==> config.mk <==
export PLATFORM = ihp-sg13g2
export DESIGN_NAME = multidigit_counter
export DESIGN_NICKNAME = d
export VERILOG_FILES = /design/src/rtl/multidigit_counter_pkg.sv /design/src/rtl/multidigit_counter_digit.sv /design/src/rtl/multidigit_counter.sv
export SDC_FILE = /design/constraint.sdc
export NUM_CORES = 1
export LEC_CHECK = 0
export BUFFER_PORTS_ARGS = -buffer_cell sg13g2_buf_2
export CAP_MARGIN = 30
export CORE_MARGIN = 22
export CORE_UTILIZATION = 42
export CTS_BUF_LIST = sg13g2_buf_4
export CTS_CLUSTER_DIAMETER = 60
export DETAILED_ROUTE_END_ITERATION = 10
export SYNTH_ARGS = -nofsm -noshare
export SYNTH_HDL_FRONTEND = slang
export SYNTH_SLANG_ARGS = --single-unit
export TNS_END_PERCENT = 20
==> constraint.sdc <==
create_clock -name clk -period 2.1 [get_ports clk]
set_clock_uncertainty 0.15 [all_clocks]
set_input_delay 0.105 -clock clk [delete_from_list [all_inputs] [get_ports clk]]
set_output_delay 0.105 -clock clk [all_outputs]
set_load 0.03 [all_outputs]
==> src/rtl/multidigit_counter_pkg.sv <==
// Shared digit width, direction codes and the single-digit step function.
// Optional saturation (CNT_SATURATE_EN) lives in the top module.
package multidigit_counter_pkg;
  localparam int DIGIT_W = 4;
  localparam logic UP   = 1'b1;
  localparam logic DOWN = 1'b0;

  typedef struct packed {
    logic               wrap;
    logic [DIGIT_W-1:0] nxt;
  } digit_res_t;

  // Value a digit would take if stepped; wrap flags a rollover into the next digit.
  function automatic digit_res_t next_digit(input logic [DIGIT_W-1:0] value,
                                            input logic [DIGIT_W-1:0] limit,
                                            input logic               up);
    digit_res_t r;
    r.wrap = 1'b0;
    r.nxt  = value;
    if (limit == '0) begin
      r.wrap = 1'b1;
      r.nxt  = '0;
    end else if (up == UP) begin
      if (value < limit) r.nxt = value + 1'b1;
      else begin
        r.wrap = 1'b1;
        r.nxt  = '0;
      end
    end else if (up == DOWN) begin
      if (value == '0) begin
        r.wrap = 1'b1;
        r.nxt  = limit;
      end else if (value > limit) r.nxt = limit;
      else r.nxt = value - 1'b1;
    end
    return r;
  endfunction
endpackage

==> src/rtl/multidigit_counter_digit.sv <==
// One counter digit: register plus step/limit logic. wrap reports what a
// step would do this cycle, whether or not step is asserted.
module counter_digit
  import multidigit_counter_pkg::*;
(
  input  logic               clk,
  input  logic               reset,
  input  logic               step,
  input  logic               up,
  input  logic [DIGIT_W-1:0] limit,
  input  logic               clear,
  output logic [DIGIT_W-1:0] next,
  output logic               wrap
);
  logic [DIGIT_W-1:0] cnt_q, cnt_d;
  digit_res_t         res;

  always_comb begin
    res   = next_digit(cnt_q, limit, up);
    wrap  = res.wrap;
    cnt_d = cnt_q;
    if (clear)     cnt_d = '0;
    else if (step) cnt_d = res.nxt;
  end

  always_ff @(posedge clk) begin
    if (reset) cnt_q <= '0;
    else       cnt_q <= cnt_d;
  end

  assign next = cnt_q;
endmodule

==> src/rtl/multidigit_counter.sv <==
// N-digit up/down counter chain with in-cycle ripple, capturable limits and
// flags. Define CNT_SATURATE_EN to add the sat_en port (clamp instead of wrap).
module multidigit_counter
  import multidigit_counter_pkg::*;
#(
  parameter int DIGITS = 4,
  parameter int RADIX  = 10
) (
  input  logic                      clk,
  input  logic                      reset,
  input  logic [DIGITS-1:0]         inc,
  input  logic                      up_down_sel,
  input  logic                      carry_en,
  input  logic                      max_en,
  input  logic                      capture_max,
  input  logic                      clear,
`ifdef CNT_SATURATE_EN
  input  logic                      sat_en,
`endif
  output logic [DIGIT_W*DIGITS-1:0] cnt_out,
  output logic [DIGIT_W*DIGITS-1:0] max_out,
  output logic                      at_zero,
  output logic                      at_max,
  output logic                      carry_out
);
  localparam logic [DIGIT_W-1:0] LIM_DEF = DIGIT_W'(RADIX - 1);

  logic [DIGITS-1:0][DIGIT_W-1:0] cnt, lim, max_q, max_d;
  logic [DIGITS-1:0]              wrap, step, step_raw;
  logic                           carry_q, carry_d, sat;

`ifdef CNT_SATURATE_EN
  assign sat = sat_en;
`else
  assign sat = 1'b0;
`endif

  // Ripple resolves within the cycle; an own pulse and an incoming ripple
  // OR together into a single step.
  always_comb begin : ripple_chain
    logic rip;
    rip      = 1'b0;
    step_raw = '0;
    for (int j = 0; j < DIGITS; j++) begin
      step_raw[j] = inc[j] | (carry_en & rip);
      rip         = step_raw[j] & wrap[j];
    end
    step = step_raw;
    if (sat) begin
      if (carry_en) begin
        if (step_raw[DIGITS-1] & wrap[DIGITS-1]) step = '0;
      end else begin
        step = step_raw & ~wrap;
      end
    end
    carry_d = ~clear & ~sat & step_raw[DIGITS-1] & wrap[DIGITS-1];
    max_d   = capture_max ? cnt : max_q;
  end

  always_ff @(posedge clk) begin
    if (reset) begin
      max_q   <= {DIGITS{LIM_DEF}};
      carry_q <= 1'b0;
    end else begin
      max_q   <= max_d;
      carry_q <= carry_d;
    end
  end

  for (genvar g = 0; g < DIGITS; g++) begin : g_digit
    assign lim[g] = max_en ? max_q[g] : LIM_DEF;
    counter_digit u_digit (
      .clk   (clk),
      .reset (reset),
      .step  (step[g]),
      .up    (up_down_sel),
      .limit (lim[g]),
      .clear (clear),
      .next  (cnt[g]),
      .wrap  (wrap[g])
    );
  end

  assign cnt_out   = cnt;
  assign max_out   = max_q;
  assign carry_out = carry_q;
  assign at_zero   = (cnt == '0);
  assign at_max    = (cnt == lim);
endmodule

==> results of run 1 <==
## cell usage after synthesis (all sizes together)
cell	count	area [µm²]
o21ai	54	490
a21oi	49	466
buf	48	533
nor2	47	348
nand2	45	330
dfrbpq	33	1620
inv	24	136
nand2b	23	209
nor3	19	180
or2	19	172
a22oi	15	163
nor2b	12	112
and2	11	99.8
nand3	11	99.8
a21o	10	127
a221oi	8	116
nor4	7	87.1
xor2	7	102
or3	6	76.2
and3	5	63.5
xnor2	5	72.6
nand3b	3	38.1
nand4	3	32.7
and4	2	29.0
mux2	2	36.3
or4	2	29.0
tiehi	1	7.26
## power groups by stage
stage	clock network (mW)	logic, mW	registers, mW
floorplan	0	0.210	0.905
global placement	0	0.277	0.899
detailed placement	0	0.281	0.899
CTS	0.360	0.285	0.888
global route	0.387	0.317	0.891
finish	0.346	0.287	0.889
## kinds of logic (layout without fill, tap and decap cells)
kind of cell           after synthesis  in the layout  share of synthesized area, %
buffers and inverters               72            126                          11.6
AND/OR/NAND/NOR                    215            215                          33.0
AO/OA/AOI/OAI                      136            136                          23.6
other                                1             33                         0.126
multiplexers                         2              2                         0.629
flip-flops                          33             33                          28.0
XOR/XNOR                            12             12                          3.02
## registers in the layout, indices dropped and copies added, names as in the netlist
name / flops
max_out: 16
g_digit.u_digit.next: 16
carry_out: 1
## worst max-delay path by stage
stage                                            start                                      end  slack [ns]
2_1_floorplan  g_digit[3].u_digit.next[0]$_SDFFE_PP0P_  g_digit[3].u_digit.next[2]$_SDFFE_PP0P_        0.45
3_5_place_dp                                    max_en  g_digit[3].u_digit.next[2]$_SDFFE_PP0P_        0.31
3_3_place_gp   g_digit[1].u_digit.next[1]$_SDFFE_PP0P_  g_digit[3].u_digit.next[3]$_SDFFE_PP0P_        0.35
5_1_grt        g_digit[1].u_digit.next[1]$_SDFFE_PP0P_  g_digit[1].u_digit.next[1]$_SDFFE_PP0P_        0.17
6_report       g_digit[1].u_digit.next[1]$_SDFFE_PP0P_  g_digit[3].u_digit.next[2]$_SDFFE_PP0P_        0.29
4_1_cts        g_digit[1].u_digit.next[1]$_SDFFE_PP0P_  g_digit[1].u_digit.next[1]$_SDFFE_PP0P_        0.31
## critical path: cells and delay by family, from the launching register on
family,cells,cell delay [ns]
flip-flops,1,0.24
AND/OR/NAND/NOR,3,0.45
AO/OA/AOI/OAI,5,0.67
buffers and inverters,1,0.17
## area by class of cell
type | instances | area, µm² | share of cell area (%)
clock buffer | 9 | 131 | 2.05
clock inverter | 7 | 38.1 | 0.597
inverter | 24 | 136 | 2.13
multi-input combinational | 365 | 3480 | 54.5
sequential | 33 | 1620 | 25.3
tie | 33 | 240 | 3.75
timing repair buffer | 86 | 744 | 11.7
## per-layer routing
layer / track usage, % / vias up
Metal5: 0 / -
Metal4: 0 / 2
Metal3: 10.8 / 105
Metal2: 17.7 / 1508
Metal1: - / 1760
## metrics by stage
step	hold WS (ns)	power (mW)
6_report	0.0187	1.52
5_1_grt	0.0127	1.60
4_1_cts	0.00214	1.53
3_5_place_dp	0.137	1.18
3_3_place_gp	0.146	1.18
2_1_floorplan	0.0927	1.12
==> flow_metrics.tcl, run 1 <==
set metrics [dict create \
    placed_area_mm2 0.00617 \
    drive_gt1_share_pct 12.6 \
    wl_metal2_um 6640 \
    drv_fanout 0 \
    pwr-share-clk_pct 22.8 \
    placedCellCount 538 \
    cp_common_cell "a21o_1" \
    maxCapViolations 0 \
    area_delta_synth_final_pct 10.6 \
    critical_path.reg2reg.startpoint "g_digit[1].u_digit.next[1]$_SDFFE_PP0P_" \
    power_frac_comb_pct 18.9 \
    rsz0062_at_grt "no" \
    wl_per_cell_um 23.1 \
    vias_per_cell 6.06 \
    hp-start "inc[2]" \
    core_area_mm2 0.0133 \
    antenna_cells 0 \
    post-route-period-util_pct 86.2 \
    clkTransAtPathRegs_ns 0.04 \
    hp-class "in2reg" \
    post-cts-setup-buffers 0 \
    grt_pass1_wl_um 20800 \
    p_sw_share_pct 25.0 \
    cts_resized 0 \
    yosysWarnings 1 \
    clk_latency_ns 0.24 \
    drt_iter0_markers 241 \
    ctsRootBufferMaster "buf_4" \
    fill_cells 855 \
    syn_area_per_cell_um2 12.3 \
    globalplace.congestion 0.525 \
    critPathMaxFanout 7 \
    first_global_vias 3304 \
    min_path_cells 4 \
    nets 563 \
    firstDrtPassIters 4 \
    grt-ovfl-total 0 \
    p_int_mw 1.14 \
    setup_viol 0 \
    arrival_ns 1.76 \
    cp-end-kind "register" \
    r2r-end "g_digit[3].u_digit.next[2]$_SDFFE_PP0P_" \
    worstSetupPathType "reg2reg" \
    critPathMaxStageDelay_ns 0.24 \
    yosysSeqAreaShare_pct 28.0 \
    regToRegSetupSlack_ns 0.29 \
    layout_commonest_cell "o21ai_1" \
    io_buffer_count 45 \
    die_h_um 161 \
    clk_path_buf_depth 2 \
    final_cell_area_mm2 0.00638 \
    core.rowCount 30 \
    final_cells 557 \
    cp_cell_sequence "buf_1 > a21o_1 > a22oi_1 > or3_1 > a21oi_1 > and2_1 > a21o_1 > nand2_1 > o21ai_1" \
    holdBufCountCts 3 \
    ioPinCount 46 \
    maxSlewHeadroom_pct 86.3 \
    cts.htree.levels 3 \
    dr_wl_metal4_um 484 \
    cts.sink_count 33 \
    crit_slowest_cell "dfrbpq_1" \
    wl_metal3_um 5710 \
    max_freq_ghz 0.553 \
    synth-seq-cells 33 \
    die_area_mm2 0.0260 \
    mostFrequentLayoutCells "54 x o21ai_1, 47 x buf_2, 45 x nor2_1, 45 x a21oi_1, 44 x nand2_1" \
    finalWorstSetupSlack_ns 0.290 \
    fp.dieW_um 161 \
    grt_max_degree 9 \
    pre_cts_slack_ns 0.306 \
    hpwl_um 10100 \
    vdd_ir_drop_max_uv 3530 \
    tapCellCount 0 \
    initial_core_util_pct 43.5 \
    track_usage_pct 6.91 \
    outcome "completed" \
    cellPowerDensity_mw_per_mm2 238 \
    ys_types 38 \
    seqPwrFrac_pct 58.4 \
    synth.cell_area_mm2 0.00577 \
    period_minus_slack_ns 1.81 \
    syn-instance-count 471 \
    cellLeakagePower_nw 447 \
    routed_wl_um 12900 \
    min_to "g_digit[2].u_digit.next[0]$_SDFFE_PP0P_" \
    antenna_found_initial 0 \
    numCtsBuffers 9 \
    cts_tree "built" \
    hold_viol_final 0 \
    drc 0 \
    r2r_cells 9 \
    final.setup.tns_ns 0 \
    required_ns 2.05 \
    p_switching_uw 380 \
    tightest_slew_ns 0.344 \
    slew_violations 0 \
    vias 3375 \
    cp-start-kind "register" \
    post-route-util_pct 48.1 \
    final_antenna_net_count 0 \
    highest_layer "Metal5" \
]
Power figures use the tool's default switching activity.
==> inputs of run 2 (changes only) <==
- CAP_MARGIN: 30 -> 20
- clock period: 2.1 -> 2.01 ns (I/O delays scaled with it)
==> flow_metrics.tcl, run 2 (synthesized netlist as in run 1, its figures left out) <==
set metrics [dict create \
    outcome "completed" \
    mostFrequentLayoutCells "54 x o21ai_1, 46 x buf_2, 45 x nor2_1, 45 x a21oi_1, 44 x nand2_1" \
    track_usage_pct 7.05 \
    vdd_ir_drop_max_uv 4130 \
    grt-ovfl-total 0 \
    io_buffer_count 45 \
    critPathMaxFanout 6 \
    r2r-end "g_digit[0].u_digit.next[1]$_SDFFE_PP0P_" \
    hp-start "up_down_sel" \
    wl_per_cell_um 23.6 \
    vias 3442 \
    initial_core_util_pct 43.5 \
    maxCapViolations 0 \
    fill_cells 844 \
    drv_fanout 0 \
    period_minus_slack_ns 1.79 \
    globalplace.congestion 0.530 \
    r2r_cells 9 \
    dr_wl_metal4_um 662 \
    layout_commonest_cell "o21ai_1" \
    cts_tree "built" \
    cp-end-kind "register" \
    cp-start-kind "register" \
    drc 0 \
    arrival_ns 1.75 \
    wl_metal3_um 5590 \
    grt_max_degree 9 \
    hp-class "in2reg" \
    final.setup.tns_ns 0 \
    hpwl_um 10400 \
    min_to "g_digit[2].u_digit.next[0]$_SDFFE_PP0P_" \
    core.rowCount 30 \
    max_freq_ghz 0.557 \
    min_path_cells 4 \
    cts.htree.levels 3 \
    ctsRootBufferMaster "buf_4" \
    power.total_mw 1.59 \
    clk_latency_ns 0.24 \
    core_area_mm2 0.0133 \
    slew_violations 0 \
    worstSetupPathType "reg2reg" \
    vias_per_cell 6.17 \
    die_area_mm2 0.0260 \
    grt_pass1_wl_um 21100 \
    post-route-period-util_pct 89.3 \
    rsz0062_at_grt "no" \
    drive_gt1_share_pct 12.2 \
    cts.sink_count 33 \
    clkTransAtPathRegs_ns 0.04 \
    final_cells 558 \
    antenna_cells 0 \
    placedCellCount 537 \
    register_area_mm2 0.00162 \
    final_antenna_net_count 0 \
    maxSlewHeadroom_pct 86.6 \
    hold_viol_final 0 \
    cellLeakagePower_nw 449 \
    die_h_um 161 \
    critical_path.reg2reg.startpoint "g_digit[0].u_digit.next[1]$_SDFFE_PP0P_" \
    antenna_found_initial 0 \
    clk_path_buf_depth 2 \
    first_global_vias 3356 \
    drt_iter0_markers 242 \
    firstDrtPassIters 4 \
    cellPowerDensity_mw_per_mm2 248 \
    tightest_slew_ns 0.335 \
    routed_wl_um 13100 \
    numCtsBuffers 9 \
    required_ns 1.97 \
    setup_viol 0 \
    fp.dieW_um 161 \
    ioPinCount 46 \
    area_delta_synth_final_pct 10.9 \
    tapCellCount 0 \
    multiInputGateArea_mm2 0.00348 \
    cts_resized 0 \
    wl_metal2_um 6900 \
    regToRegSetupSlack_ns 0.22 \
    nets 564 \
]
-- run 2: cell count changes in the layout (fill, tap and decap cells not counted) --
| cell | previous run | this run |
|---|---|---|
| buf_1 | 35 | 36 |
| buf_2 | 47 | 46 |
| buf_4 | 10 | 9 |
| dlygate4sd3_1 | 3 | 5 |
-- run 2: worst max path at each step --
| stage | start | to | slack, ns | cells past startpoint |
|---|---|---|---|---|
| detailed placement | max_en | g_digit[3].u_digit.next[2]$_SDFFE_PP0P_ | 0.19 | 11 |
| finish | g_digit[0].u_digit.next[1]$_SDFFE_PP0P_ | g_digit[0].u_digit.next[1]$_SDFFE_PP0P_ | 0.22 | 9 |
| CTS | g_digit[0].u_digit.next[1]$_SDFFE_PP0P_ | g_digit[0].u_digit.next[1]$_SDFFE_PP0P_ | 0.21 | 9 |
| global placement | max_en | g_digit[3].u_digit.next[2]$_SDFFE_PP0P_ | 0.23 | 11 |
| global route | g_digit[0].u_digit.next[3]$_SDFFE_PP0P_ | g_digit[0].u_digit.next[1]$_SDFFE_PP0P_ | 0.06 | 9 |
| floorplan | g_digit[3].u_digit.next[0]$_SDFFE_PP0P_ | g_digit[3].u_digit.next[2]$_SDFFE_PP0P_ | 0.36 | 11 |
-- run 2: final cells by class --
| type | count | area share, % |
|---|---|---|
| clock buffers | 9 | 2.04 |
| inverters | 24 | 2.13 |
| multi-input cells | 365 | 54.4 |
| tie cells | 33 | 3.74 |
| clock inverters | 7 | 0.595 |
| repair buffers | 87 | 11.9 |
| flip-flops and latches | 33 | 25.3 |
-- run 2: per-layer routing --
metal	global-route usage [%]	vias up	part of all wire, %
Metal3	10.5	125	42
Metal5	0	-	0
Metal2	18.6	1549	52
Metal4	0.0704	0	5.0
Metal1	-	1768	-
-- run 2: repair_timing --
item                      in CTS  in global routing
setup buffers                  0                  0
hold buffers                   5                  0
hold endpoints to repair       6                  0
-- run 2: report_power, final --
| group | total [mW] | internal [mW] | switching (mW) |
|---|---|---|---|
| registers | 0.930 | 0.903 | 0.0261 |
| clock network | 0.359 | 0.175 | 0.184 |
| logic | 0.302 | 0.116 | 0.186 |
-- run 2: metrics by stage --
stage                     setup WS (ns)  util [%]  hold WS, ns  instance area [µm²]
after detailed placement          0.188      46.3        0.205                 6150
after global placement            0.228      46.3        0.197                 6150
after global routing             0.0628      48.2       0.0478                 6400
after floorplan                   0.356         -       0.0882                 6010
final                             0.216      48.2       0.0546                 6400
after CTS                         0.211      48.2       0.0411                 6400
-- run 2: worst max-delay path, stage by stage (launching register included) --
cell	delay, ns
dfrbpq_1	0.24
buf_1	0.17
xnor2_1	0.12
nand3_1	0.10
a21oi_1	0.16
nor2_1	0.13
a21oi_1	0.19
mux2_1	0.21
a221oi_1	0.14
nor2_1	0.06
==> inputs of run 3 (changes only) <==
- HOLD_SLACK_MARGIN: not set -> 0.06
- clock period: 2.01 -> 2.2 ns (I/O delays scaled with it)
==> flow_metrics.tcl, run 3 (synthesized netlist as in run 1, its figures left out) <==
set metrics [dict create \
    final_cells 558 \
    required_ns 2.15 \
    vdd_ir_drop_max_uv 4540 \
    hold_viol_final 0 \
    grt-ovfl-total 0 \
    outcome "completed" \
    mostFrequentLayoutCells "54 x o21ai_1, 47 x buf_2, 45 x nor2_1, 45 x a21oi_1, 44 x nand2_1" \
    vias_per_cell 5.98 \
    cts.sink_count 33 \
    antenna_found_initial 0 \
    cellPowerDensity_mw_per_mm2 226 \
    firstDrtPassIters 5 \
    final_cell_area_mm2 0.00643 \
    cts_tree "built" \
    ctsRootBufferMaster "buf_4" \
    grt_max_degree 9 \
    die_h_um 161 \
    setup_viol 0 \
    cts.htree.levels 3 \
    maxSlewHeadroom_pct 87.5 \
    die_area_mm2 0.0260 \
    track_usage_pct 6.75 \
    critical_path.reg2reg.startpoint "g_digit[0].u_digit.next[1]$_SDFFE_PP0P_" \
    drt_iter0_markers 297 \
    hpwl_um 9910 \
    core.rowCount 30 \
    first_global_vias 3295 \
    maxCapViolations 0 \
    core_area_mm2 0.0133 \
    period_minus_slack_ns 1.87 \
    area_delta_synth_final_pct 11.4 \
    drc 0 \
    nets 564 \
    critPathMaxStageDelay_ns 0.25 \
    power.total_mw 1.45 \
    clkTransAtPathRegs_ns 0.04 \
    slew_violations 0 \
    tightest_slew_ns 0.313 \
    arrival_ns 1.83 \
    ioPinCount 46 \
    min_to "g_digit[2].u_digit.next[3]$_SDFFE_PP0P_" \
    initial_core_util_pct 43.5 \
    grt_pass1_wl_um 20300 \
    rsz0062_at_grt "no" \
    cp_cell_sequence "buf_2 > inv_1 > o21ai_1 > a22oi_1 > or3_1 > nand2_2 > a21o_1 > a21oi_1 > o21ai_1 > a21oi_1" \
    hp-class "in2reg" \
    layout_commonest_cell "o21ai_1" \
    r2r_cells 10 \
    routed_wl_um 12800 \
    vias 3336 \
    post-route-period-util_pct 85.2 \
    drive_gt1_share_pct 12.4 \
    final_antenna_net_count 0 \
    crit_slowest_cell "dfrbpq_1" \
    antenna_cells 0 \
    placedCellCount 534 \
    cts_resized 0 \
    max_freq_ghz 0.533 \
    tapCellCount 0 \
    cp-start-kind "register" \
    worstSetupPathType "reg2reg" \
    cp-end-kind "register" \
    cellLeakagePower_nw 451 \
    r2r-end "g_digit[2].u_digit.next[3]$_SDFFE_PP0P_" \
    clk_latency_ns 0.24 \
    placed_area_mm2 0.00613 \
    final.setup.tns_ns 0 \
    critPathMaxFanout 8 \
    cp-startpoint "g_digit[0].u_digit.next[1]$_SDFFE_PP0P_" \
    regToRegSetupSlack_ns 0.33 \
    drv_fanout 0 \
    numCtsBuffers 9 \
    min_path_cells 4 \
    hp-start "up_down_sel" \
    fp.dieW_um 161 \
    wl_per_cell_um 22.9 \
    globalplace.congestion 0.530 \
    clk_path_buf_depth 2 \
    io_buffer_count 45 \
]
## run 3: changes by cell type in the layout (fill, tap and decap cells not counted), sizes merged
cell         change
buf              -3
dlygate4sd3      +3
## run 3: power by group
| group | internal, mW | total [mW] | switching, mW |
|---|---|---|---|
| clock network | 0.159 | 0.327 | 0.167 |
| registers | 0.825 | 0.849 | 0.0236 |
| logic | 0.108 | 0.277 | 0.170 |
| total | 1.09 | 1.45 | 0.360 |
## run 3: worst max-delay path by stage
stage | end | slack, ns
4_1_cts | g_digit[2].u_digit.next[3]$_SDFFE_PP0P_ | 0.35
3_5_place_dp | g_digit[3].u_digit.next[2]$_SDFFE_PP0P_ | 0.35
2_1_floorplan | g_digit[3].u_digit.next[2]$_SDFFE_PP0P_ | 0.55
6_report | g_digit[2].u_digit.next[3]$_SDFFE_PP0P_ | 0.33
3_3_place_gp | g_digit[3].u_digit.next[2]$_SDFFE_PP0P_ | 0.38
5_1_grt | g_digit[1].u_digit.next[3]$_SDFFE_PP0P_ | 0.19
## run 3: metal layers
layer   up-vias  wire length, µm  track usage (%)
Metal3       89             5550             10.6
Metal5        -               24                0
Metal1     1763                -                -
Metal2     1482             6710             17.1
Metal4        2              502                0
## run 3: area by class of cell
cell class / instances / area (µm²)
Clock inverter: 7 / 38.1
Timing Repair Buffer: 87 / 789
Fill cell: 833 / 6850
Multi-Input combinational cell: 365 / 3480
Tie cell: 33 / 240
Inverter: 24 / 136
Clock buffer: 9 / 131
Sequential cell: 33 / 1620
## run 3: repair_timing
item | 4_1_cts | 5_1_grt
setup buffers | 0 | 0
hold buffers | 8 | 0
endpoints found under the hold margin | 21 | 0
## run 3: critical path: cells and delay by family (launching register included)
| family | cells | cell delay [ns] |
|---|---|---|
| AOI/OAI and AO/OA | 6 | 0.84 |
| buffers and inverters | 2 | 0.23 |
| and+or+nand+nor | 2 | 0.28 |
| DFF | 1 | 0.25 |
## run 3: stage by stage
stage	hold slack, ns	setup WS, ns	util (%)
after floorplan	0.0977	0.546	-
after global placement	0.141	0.376	46.2
after detailed placement	0.143	0.347	46.2
after CTS	0.0661	0.347	48.4
after global routing	0.0676	0.195	48.4
final	0.0868	0.325	48.4
